<file path="src/rtl/cycle_counter.sv">
// Up/down counter with clear/load, registered terminal-count flag and wrap pulse.
// Define CYCLE_COUNTER_SATURATE_EN to hold at the end of the range instead of wrapping.
module cycle_counter #(
  parameter int WIDTH    = 6,
  parameter int TERMINAL = 32
) (
  input  logic             clk,
  input  logic             reset,
  input  logic             en,
  input  logic             up,
  input  logic             clr,
  input  logic             load,
  input  logic [WIDTH-1:0] load_val,
  output logic [WIDTH-1:0] count,
  output logic             done,
  output logic             wrap
);

  localparam logic [WIDTH-1:0] MAX_VAL  = '1;
  localparam logic [WIDTH-1:0] TERM_VAL = WIDTH'(TERMINAL);
  localparam logic             DONE_RST = (TERMINAL == 0);

  logic [WIDTH-1:0] count_nxt;
  logic             wrap_nxt;
  logic             at_end;

  // at_end: the enabled step would leave the representable range
  always_comb begin
    count_nxt = count;
    wrap_nxt  = 1'b0;
    at_end    = 1'b0;
    if (clr) begin
      count_nxt = '0;
    end else if (load) begin
      count_nxt = load_val;
    end else if (en) begin
      at_end = up ? (count == MAX_VAL) : (count == '0);
`ifdef CYCLE_COUNTER_SATURATE_EN
      if (!at_end) begin
        count_nxt = up ? count + 1'b1 : count - 1'b1;
      end
`else
      count_nxt = up ? count + 1'b1 : count - 1'b1;
      wrap_nxt  = at_end;
`endif
    end
  end

  // done derives from the next-state value so it moves on the same edge as count
  always_ff @(posedge clk or negedge reset) begin
    if (!reset) begin
      count <= '0;
      done  <= DONE_RST;
      wrap  <= 1'b0;
    end else begin
      count <= count_nxt;
      done  <= (count_nxt == TERM_VAL);
      wrap  <= wrap_nxt;
    end
  end

endmodule

</file>
<file path="config.mk">
export PLATFORM = ihp-sg13g2
export DESIGN_NAME = cycle_counter
export DESIGN_NICKNAME = d
export VERILOG_FILES = /design/src/rtl/cycle_counter.sv
export SDC_FILE = /design/constraint.sdc
export NUM_CORES = 1
export LEC_CHECK = 0
export ABC_AREA = 1
export BUFFER_PORTS_ARGS = -buffer_cell sg13g2_buf_4
export CORE_MARGIN = 25
export CORE_UTILIZATION = 30
export DETAILED_ROUTE_END_ITERATION = 8
export GPL_ROUTABILITY_DRIVEN = 0
export PLACE_DENSITY_LB_ADDON = 0.15
export SLEW_MARGIN = 20
export SYNTH_ARGS = -nofsm -noshare
export SYNTH_HDL_FRONTEND = slang
export SYNTH_SLANG_ARGS = --single-unit
</file>
<file path="constraint.sdc">
create_clock -name clk -period 2.4 [get_ports clk]
set_clock_uncertainty 0.05 [all_clocks]
set_input_delay 0.12 -clock clk [delete_from_list [all_inputs] [get_ports clk]]
set_output_delay 0.12 -clock clk [all_outputs]
set_load 0.01 [all_outputs]
</file>
==> impl_metrics.yaml, run 1 <==
status:
  status: "completed"
sta:
  worst_pin_slew_ns: 0.1967
  drv_fanout: 0
  fin_crit_sh: 0.4761
  slew_violations: 0
  setup_viol: 0
  hold_viol: 0
  period_needed_ns: 1.143
  max_freq_ghz: 0.8751
  relSlewSlack: 0.9216
  setup-tns-final_ns: 0
  holdWs_ns: 0.1303
  grt_setup_unrepaired: "false"
clocking:
  cts_hold_buf: 0
  numCtsBuffers: 3
  post-cts-setup-buffers: 0
  post_cts_resized: 0
  cts-root-buf: "buf_2"
  clock_path_buffers: 2
  htreeDepth: 1
  cts.sinks: 8
  clk_latency_ns: 0.15
  cts_tree: "built"
  clk_pin_slew_ns: 0.05
floorplan:
  taps: 0
  core_um2: 3803
  initial_utilization: 0.3192
  ios: 20
  rows: 16
  dieArea_um2: 12910
  dieHeight_um: 113.6
  fp.dieW_um: 113.6
synthesis:
  synth_area_leader_cell: "dfrbpq_1"
  netlist_top_cells_area: "dfrbpq_1, nand2_1, inv_1"
  synth_area_per_cell_um2: 12.14
  synthesis.nets: 112
  ys_ff_latch: 8
  synthCells: 100
  synthDominantCellAreaShare: 0.3229
  yosys-top-cells-count: "nand2_1, inv_1, a21oi_1, nand3_1, dfrbpq_1"
  seq_area_frac_synth: 0.3229
  yosysWarnings: 1
  ys.flop_type: "dfrbpq_1"
  synthMostInstantiatedCell: "nand2_1"
  ys_types: 19
  syn-cell-area_um2: 1214
finish:
  design_area_um2: 1471
  area_growth_pct: 21.23
  fin_util: 0.3869
  nNetsFinal: 136
  layout-drive-gt1-share: 0.3033
  diodes: 0
setup_path:
  crit_path_start_kind: "register"
  reg2reg_slack_ns: 1.26
  crit_fanout: 8
  endpoint_kind: "register"
  criticalPathCategory: "register to register"
  worstPathRequired_ns: 2.38
  worst-r2r-cell-count: 10
  crit_arrival_ns: 1.13
  r2r-start: "count[2]$_DFF_PN0_"
  r2r-end: "done$_DFF_PN0_"
hold_path:
  min_path_type: "input port to register"
  min_to: "count[2]$_DFF_PN0_"
  min_from: "clr"
  min_path_cells: 4
power_and_ir_drop:
  worst_ir_drop_vdd_mv: 3.231
  power.leakage_nw: 147.4
  p_int_uw: 253.1
  power.density_nw_per_um2: 223.4
  p_sw_frac: 0.2297
  combPwrFrac: 0.238
  clockPowerShare: 0.158
  netSwitchingPower_uw: 75.53
  p_seq_frac: 0.605
global_routing:
  antenna_found_initial: 0
  grt_max_degree: 9
  grt_pass1_vias: 685
  grt.total_usage: 0.02866
  grt_overflow_total: 0
  grt_first_pass_wirelength_um: 4068
place:
  hpwlAfterDp_um: 2151
  postPlaceCellArea_um2: 1444
  portBuffers: 19
drt:
  finalWirelength_um: 2522
  drt_iter0_drc: 24
  vias: 621
  wire_per_inst_um: 20.67
  ant_nets: 0
  drcViolationCount: 0
  dr.pass1.iters: 4
  viasPerCell: 5.090
flow_run:
  cap_violations: 0
flip-flops by register name (all words and copies together), names as in the netlist:
signal  flops
count       6
done        1
wrap        1
logic make-up (layout without fill, tap and decap cells):
family / count (synthesis) / after routing / synth area share
flip-flops: 8 / 8 / 0.3229
XOR/XNOR: 3 / 3 / 0.03587
buffers and inverters: 20 / 42 / 0.1345
AND/OR/NAND/NOR: 53 / 53 / 0.3782
AO/OA/AOI/OAI: 16 / 16 / 0.1286
layout make-up:
class / count / area (um2)
clock buffers: 3 / 27.22
multi-input cells: 72 / 658.6
fillers: 278 / 2332
repair buffers: 21 / 290.3
flip-flops and latches: 8 / 391.9
inverters: 18 / 103.4
worst max path at each step:
stage | endpoint | from | cells after the start | slack (ns)
6_report | done$_DFF_PN0_ | count[2]$_DFF_PN0_ | 10 | 1.26
3_5_place_dp | done$_DFF_PN0_ | up | 12 | 1.16
3_3_place_gp | done$_DFF_PN0_ | up | 12 | 1.20
4_1_cts | done$_DFF_PN0_ | count[2]$_DFF_PN0_ | 10 | 1.25
5_1_grt | done$_DFF_PN0_ | count[1]$_DFF_PN0_ | 11 | 1.11
2_1_floorplan | done$_DFF_PN0_ | count[2]$_DFF_PN0_ | 10 | 1.40
per-layer routing:
metal / up-vias / wire length, um / track usage
Metal1: 364 / - / -
Metal2: 255 / 1431 / 0.07623
Metal3: 2 / 1087 / 0.04251
Metal4: 0 / 3 / 0
Metal5: - / 0 / 0
power groups by stage:
stage	Sequential, mW	Combinational [mW]	Clock, mW
floorplan	0.201	0.0487	0
global route	0.199	0.0892	0.0583
CTS	0.199	0.0797	0.0536
finish	0.199	0.0781	0.0519
detailed placement	0.201	0.0793	0
global placement	0.201	0.0787	0
metrics by stage:
| stage | instances | power [mW] | setup WS [ns] |
|---|---|---|---|
| 2_1_floorplan | 100 | 0.2492 | 1.401 |
| 3_3_place_gp | 119 | 0.2798 | 1.195 |
| 3_5_place_dp | 119 | 0.2805 | 1.162 |
| 4_1_cts | 122 | 0.3321 | 1.253 |
| 5_1_grt | 122 | 0.3470 | 1.110 |
| 6_report | 122 | 0.3287 | 1.257 |
critical path, cell delays in order, from the launching register on:
cell and delay, ns:
dfrbpq_1 0.28, nand2_1 0.09, nor2_1 0.09, nand2_1 0.09, nand2_1 0.06, nand3_1 0.07, nand3_1 0.08, nand2_2 0.06
nor2_2 0.06, nand2_2 0.05, nor2_2 0.04
placed cells by master, fill, tap and decap left out, types with 4 or more instances in the layout:
master / instances
a21oi_1: 10
buf_4: 19
dfrbpq_1: 8
inv_1: 17
nand2_1: 22
nand2_2: 7
nand3_1: 9
nor2_1: 5
o21ai_1: 4
(Power assumes the default switching activity.)
==> run 2: changes to the inputs <==
==> constraint.sdc (replaced) <==
create_clock -name clk -period 1.01 [get_ports clk]
set_clock_uncertainty 0.05 [all_clocks]
set_input_delay 0.0505 -clock clk [delete_from_list [all_inputs] [get_ports clk]]
set_output_delay 0.0505 -clock clk [all_outputs]
set_load 0.01 [all_outputs]
==> run 2 against run 1 <==
Against the previous run:
- sequential share of layout area is 2.6 points lower
- utilization is 4.8 points higher
- cell area is 12% higher
- first-iteration DRC count is 92% higher
- worst hold slack worse by 0.065 ns
- the flow now finishes with violations (negative setup slack)
- cell count is 16% higher
- critical endpoint is now count[3]$_DFF_PN0_
- critical path type unchanged
==> impl_metrics.yaml, run 2 (synthesis results as in run 1) <==
clocking:
  cts.sinks: 8
  clk_pin_slew_ns: 0.05
  htreeDepth: 1
  numCtsBuffers: 3
  clock_path_buffers: 2
  cts-root-buf: "buf_2"
  cts_tree: "built"
  clk_latency_ns: 0.15
place:
  hpwlAfterDp_um: 2307
  pre_cts_slack_ns: -0.09984
  portBuffers: 19
power_and_ir_drop:
  combPwrFrac: 0.277
  p_int_uw: 625.8
  p_sw_frac: 0.2398
  worst_ir_drop_vdd_mv: 4.921
  p_seq_frac: 0.570
  power.leakage_nw: 141.2
  netSwitchingPower_uw: 197.4
  clockPowerShare: 0.153
  power.density_nw_per_um2: 497.5
setup_path:
  crit_path_frequent_cell: "buf_1"
  path_buf_inv: 4
  crit_fanout: 4
  crit_arrival_ns: 1.05
  criticalPathCategory: "register to register"
  crit_path_start_kind: "register"
  cp_cell_sequence: "buf_1, xor2_1, buf_1, nand2_2, nand3_1, nand2b_1, nand2_2, buf_1, inv_1"
  max_stage_delay_ns: 0.22
  endpoint_kind: "register"
  slowest_stage: "dfrbpq_1"
  crit_family: "buffers and inverters"
  worstPathRequired_ns: 1.01
global_routing:
  grt_overflow_total: 0
  antenna_found_initial: 0
  grt_first_pass_wirelength_um: 4514
  grt_max_degree: 9
  grt.total_usage: 0.03200
  grt_pass1_vias: 715
floorplan:
  dieHeight_um: 113.6
  core_um2: 3803
  initial_utilization: 0.3192
  rows: 16
  dieArea_um2: 12910
  ios: 20
  fp.dieW_um: 113.6
  taps: 0
sta:
  hold_viol: 0
  grt_setup_unrepaired: "true"
  slew_violations: 0
  period_needed_ns: 1.055
  setup_slack_ns: -0.04505
  worst_pin_slew_ns: 0.1437
  drv_fanout: 0
  setup-tns-final_ns: -0.08645
  setup_viol: 2
  relSlewSlack: 0.9427
  max_freq_ghz: 0.9478
  fin_crit_sh: 1.045
drt:
  vias: 702
  ant_nets: 0
  finalWirelength_um: 2810
  dr.pass1.iters: 4
  drt_iter0_drc: 46
  drcViolationCount: 0
  viasPerCell: 4.944
  wire_per_inst_um: 19.79
status:
  violations: "negative setup slack"
  status: "finished, violations left"
finish:
  largest_reg_flops: 6
  area_growth_pct: 36.32
  biggestRegsByFlops: "count: 6 flops, done: 1 flops, wrap: 1 flops"
  num-fill-cells: 254
  diodes: 0
  nNetsFinal: 156
  layout-drive-gt1-share: 0.3451
  final_common_cell: "buf_1"
  top_register: "count"
  mostFrequentLayoutCells: "buf_1, buf_4, nand2_1"
hold_path:
  min_path_type: "input port to asynchronous set/reset pin"
flow_run:
  cap_violations: 0
## run 2: per-stage QoR
| step | util | hold WS, ns | area, um2 | cells | power, mW |
|---|---|---|---|---|---|
| detailed placement | 0.4108 | 0.2229 | 1562 | 135 | 0.6849 |
| floorplan | - | 0.09751 | 1214 | 100 | 0.5922 |
| global route | 0.4351 | 0.06067 | 1655 | 142 | 0.8734 |
| global placement | 0.4108 | 0.2228 | 1562 | 135 | 0.6817 |
| CTS | 0.4241 | 0.05968 | 1613 | 139 | 0.8165 |
| finish | 0.4351 | 0.06566 | 1655 | 142 | 0.8233 |
## run 2: path summary, 6_finish.rpt
path	end	slack, ns	cells past startpoint	start
worst max-delay path	count[3]$_DFF_PN0_	-0.05	9	count[3]$_DFF_PN0_
worst min-delay path	count[0]$_DFF_PN0_	0.07	1	reset
worst max register to register	count[3]$_DFF_PN0_	-0.05	9	count[3]$_DFF_PN0_
worst min register to register	wrap$_DFF_PN0_	0.28	1	count[5]$_DFF_PN0_
max in group asynchronous	done$_DFF_PN0_	0.82	1	reset
min in group clk	count[0]$_DFF_PN0_	0.07	3	load_val[0]
## run 2: final cells by class
type / count / area (um2) / share of cell area
clock buffer: 3 / 27.22 / 0.01645
timing repair buffer: 41 / 437.3 / 0.2643
inverter: 18 / 108.9 / 0.06579
sequential: 8 / 397.4 / 0.2401
multi-input combinational: 72 / 684.0 / 0.4134
## run 2: power by group through the flow
| stage | clock network (mW) | registers, mW | logic [mW] |
|---|---|---|---|
| finish | 0.126 | 0.470 | 0.228 |
| global route | 0.146 | 0.471 | 0.256 |
| CTS | 0.129 | 0.467 | 0.221 |
| detailed placement | 0 | 0.471 | 0.214 |
| global placement | 0 | 0.470 | 0.212 |
| floorplan | 0 | 0.476 | 0.116 |
## run 2: routing by layer
metal | global-route usage | vias to the layer above | routed length, um | part of all wire
Metal4 | 0 | 0 | 36 | 0.013
Metal5 | 0 | - | 0 | 0
Metal2 | 0.08975 | 293 | 1645 | 0.59
Metal3 | 0.04394 | 7 | 1128 | 0.40
Metal1 | - | 402 | - | -
## run 2: worst reg2reg max path: stages, from the launching register on
cell      delay [ns]
dfrbpq_1        0.22
buf_1           0.10
xor2_1          0.12
buf_1           0.10
nand2_2         0.05
nand3_1         0.04
nand2b_1        0.10
nand2_2         0.06
buf_1           0.08
inv_1           0.03
## run 2: repair_timing
item                       CTS  global route
hold endpoints to repair     0             0
pin swaps                    3             4
setup buffers                1             3
gates resized for setup      6             6
hold buffers                 0             0
setup endpoints to repair    3             5
==> run 3: changes to the inputs <==
--- a/config.mk
+++ b/config.mk
@@ -7,9 +7,9 @@
 export LEC_CHECK = 0
 export ABC_AREA = 1
 export BUFFER_PORTS_ARGS = -buffer_cell sg13g2_buf_4
-export CORE_MARGIN = 25
-export CORE_UTILIZATION = 30
+export CORE_AREA = 25 25 88 91
 export DETAILED_ROUTE_END_ITERATION = 8
+export DIE_AREA = 0 0 113 116
 export GPL_ROUTABILITY_DRIVEN = 0
 export PLACE_DENSITY_LB_ADDON = 0.15
 export SLEW_MARGIN = 20
==> constraint.sdc (replaced) <==
create_clock -name clk -period 1.3 [get_ports clk]
set_clock_uncertainty 0.05 [all_clocks]
set_input_delay 0.065 -clock clk [delete_from_list [all_inputs] [get_ports clk]]
set_output_delay 0.065 -clock clk [all_outputs]
set_load 0.01 [all_outputs]
==> run 3 against run 2 <==
Against the previous run:
- the run now ends clean
- critical path type unchanged
- critical endpoint is now done$_DFF_PN0_
- first-iteration DRC count down 20%
- total power down 26%
- utilization down 6.8 points
==> impl_metrics.yaml, run 3 (synthesis results as in run 1) <==
status:
  status: "completed"
floorplan:
  core_um2: 4010
  taps: 0
  ios: 20
  rows: 17
  fp.dieW_um: 113
  dieHeight_um: 116
  initial_utilization: 0.3027
  dieArea_um2: 13110
sta:
  setup-tns-final_ns: 0
  max_freq_ghz: 0.8806
  setup_viol: 0
  fin_crit_sh: 0.8735
  hold_viol: 0
  worst_pin_slew_ns: 0.1630
  period_needed_ns: 1.136
  grt_setup_unrepaired: "false"
  setup_slack_ns: 0.1644
  slew_violations: 0
  drv_fanout: 0
  relSlewSlack: 0.9350
setup_path:
  worstPathRequired_ns: 1.28
  r2r-end: "done$_DFF_PN0_"
  crit_fanout: 6
  crit_arrival_ns: 1.12
  criticalPathCategory: "register to register"
  r2r-start: "count[1]$_DFF_PN0_"
  reg2reg_slack_ns: 0.16
  crit_path_start_kind: "register"
  endpoint_kind: "register"
  worst-r2r-cell-count: 11
drt:
  dr_wl_metal3_um: 1111
  route.metal4.wl_um: 4
  ant_nets: 0
  metal2_length_um: 1421
  finalWirelength_um: 2537
  dr.pass1.iters: 4
  drcViolationCount: 0
  vias: 632
  drt_iter0_drc: 37
  viasPerCell: 5.180
  wire_per_inst_um: 20.80
finish:
  layout-drive-gt1-share: 0.3033
  diodes: 0
  final_cells: 122
  num-fill-cells: 282
  largest_reg_flops: 6
  biggestRegsByFlops: "count: 6 flops, done: 1 flops, wrap: 1 flops"
  mostFrequentLayoutCells: "nand2_1, buf_4, inv_1"
  area_growth_pct: 21.23
  final_common_cell: "nand2_1"
  nNetsFinal: 136
  top_register: "count"
clocking:
  clk_pin_slew_ns: 0.05
  htreeDepth: 1
  clk_latency_ns: 0.15
  post_cts_resized: 0
  cts-root-buf: "buf_2"
  numCtsBuffers: 3
  cts_tree: "built"
  cts_hold_buf: 0
  cts.sinks: 8
  post-cts-setup-buffers: 0
  clock_path_buffers: 2
place:
  pre_cts_slack_ns: 0.1886
  hpwlAfterDp_um: 2163
  portBuffers: 19
  dpl.cell_count: 119
global_routing:
  grt_max_degree: 9
  grt_first_pass_wirelength_um: 4161
  grt_pass1_vias: 696
  grt.total_usage: 0.02881
  antenna_found_initial: 0
  grt_overflow_total: 0
hold_path:
  min_from: "load_val[0]"
  min_path_type: "input port to register"
  min_to: "count[0]$_DFF_PN0_"
  min_path_cells: 3
power_and_ir_drop:
  power_uw: 606.1
  power.leakage_nw: 163.7
  power.density_nw_per_um2: 411.9
  worst_ir_drop_vdd_mv: 4.812
flow_run:
  cap_violations: 0
[run 3: cell types whose count changed in the layout (fill, tap and decap cells not counted), sizes merged]
cell,change
buf,-20
[run 3: routing by layer]
| layer | vias to the layer above | global-route usage | part of all wire |
|---|---|---|---|
| Metal4 | 0 | 0 | 0.0016 |
| Metal2 | 265 | 0.07243 | 0.56 |
| Metal1 | 365 | - | - |
| Metal5 | - | 0 | 0 |
| Metal3 | 2 | 0.04535 | 0.44 |
[run 3: layout make-up]
class	count	area, um2	area share
multi-input cells	72	658.6	0.4476
flip-flops and latches	8	391.9	0.2663
repair buffers	21	290.3	0.1973
inverters	18	103.4	0.07028
clock buffers	3	27.22	0.01850
[run 3: critical path, stage by stage (launching register included)]
cell and delay, ns:
dfrbpq_1 0.22, inv_1 0.07, nand2_1 0.07, a21oi_2 0.10
nand2_1 0.10, nand2_1 0.05, nand2_1 0.05, nand3_1 0.04
nand2b_1 0.08, nand2_1 0.08, nand2_2 0.06, nor2_2 0.04
[run 3: worst max-delay path by stage]
| stage | from | endpoint | slack, ns | cells past startpoint |
|---|---|---|---|---|
| 2_1_floorplan | count[2]$_DFF_PN0_ | done$_DFF_PN0_ | 0.30 | 10 |
| 4_1_cts | count[2]$_DFF_PN0_ | done$_DFF_PN0_ | 0.16 | 10 |
| 6_report | count[1]$_DFF_PN0_ | done$_DFF_PN0_ | 0.16 | 11 |
| 3_5_place_dp | count[2]$_DFF_PN0_ | done$_DFF_PN0_ | 0.19 | 10 |
| 3_3_place_gp | count[2]$_DFF_PN0_ | done$_DFF_PN0_ | 0.19 | 10 |
| 5_1_grt | count[1]$_DFF_PN0_ | done$_DFF_PN0_ | 0.06 | 11 |
[run 3: power by group]
part	internal (mW)	switching (mW)
logic	0.0708	0.0746
registers	0.351	0.0152
clock network	0.0455	0.0487
[run 3: per-stage QoR]
stage	hold slack (ns)	area, um2	util
2_1_floorplan	0.1120	1214	-
3_3_place_gp	0.2392	1444	0.3602
3_5_place_dp	0.2352	1444	0.3602
4_1_cts	0.07207	1471	0.3670
5_1_grt	0.06650	1471	0.3670
6_report	0.07146	1471	0.3670
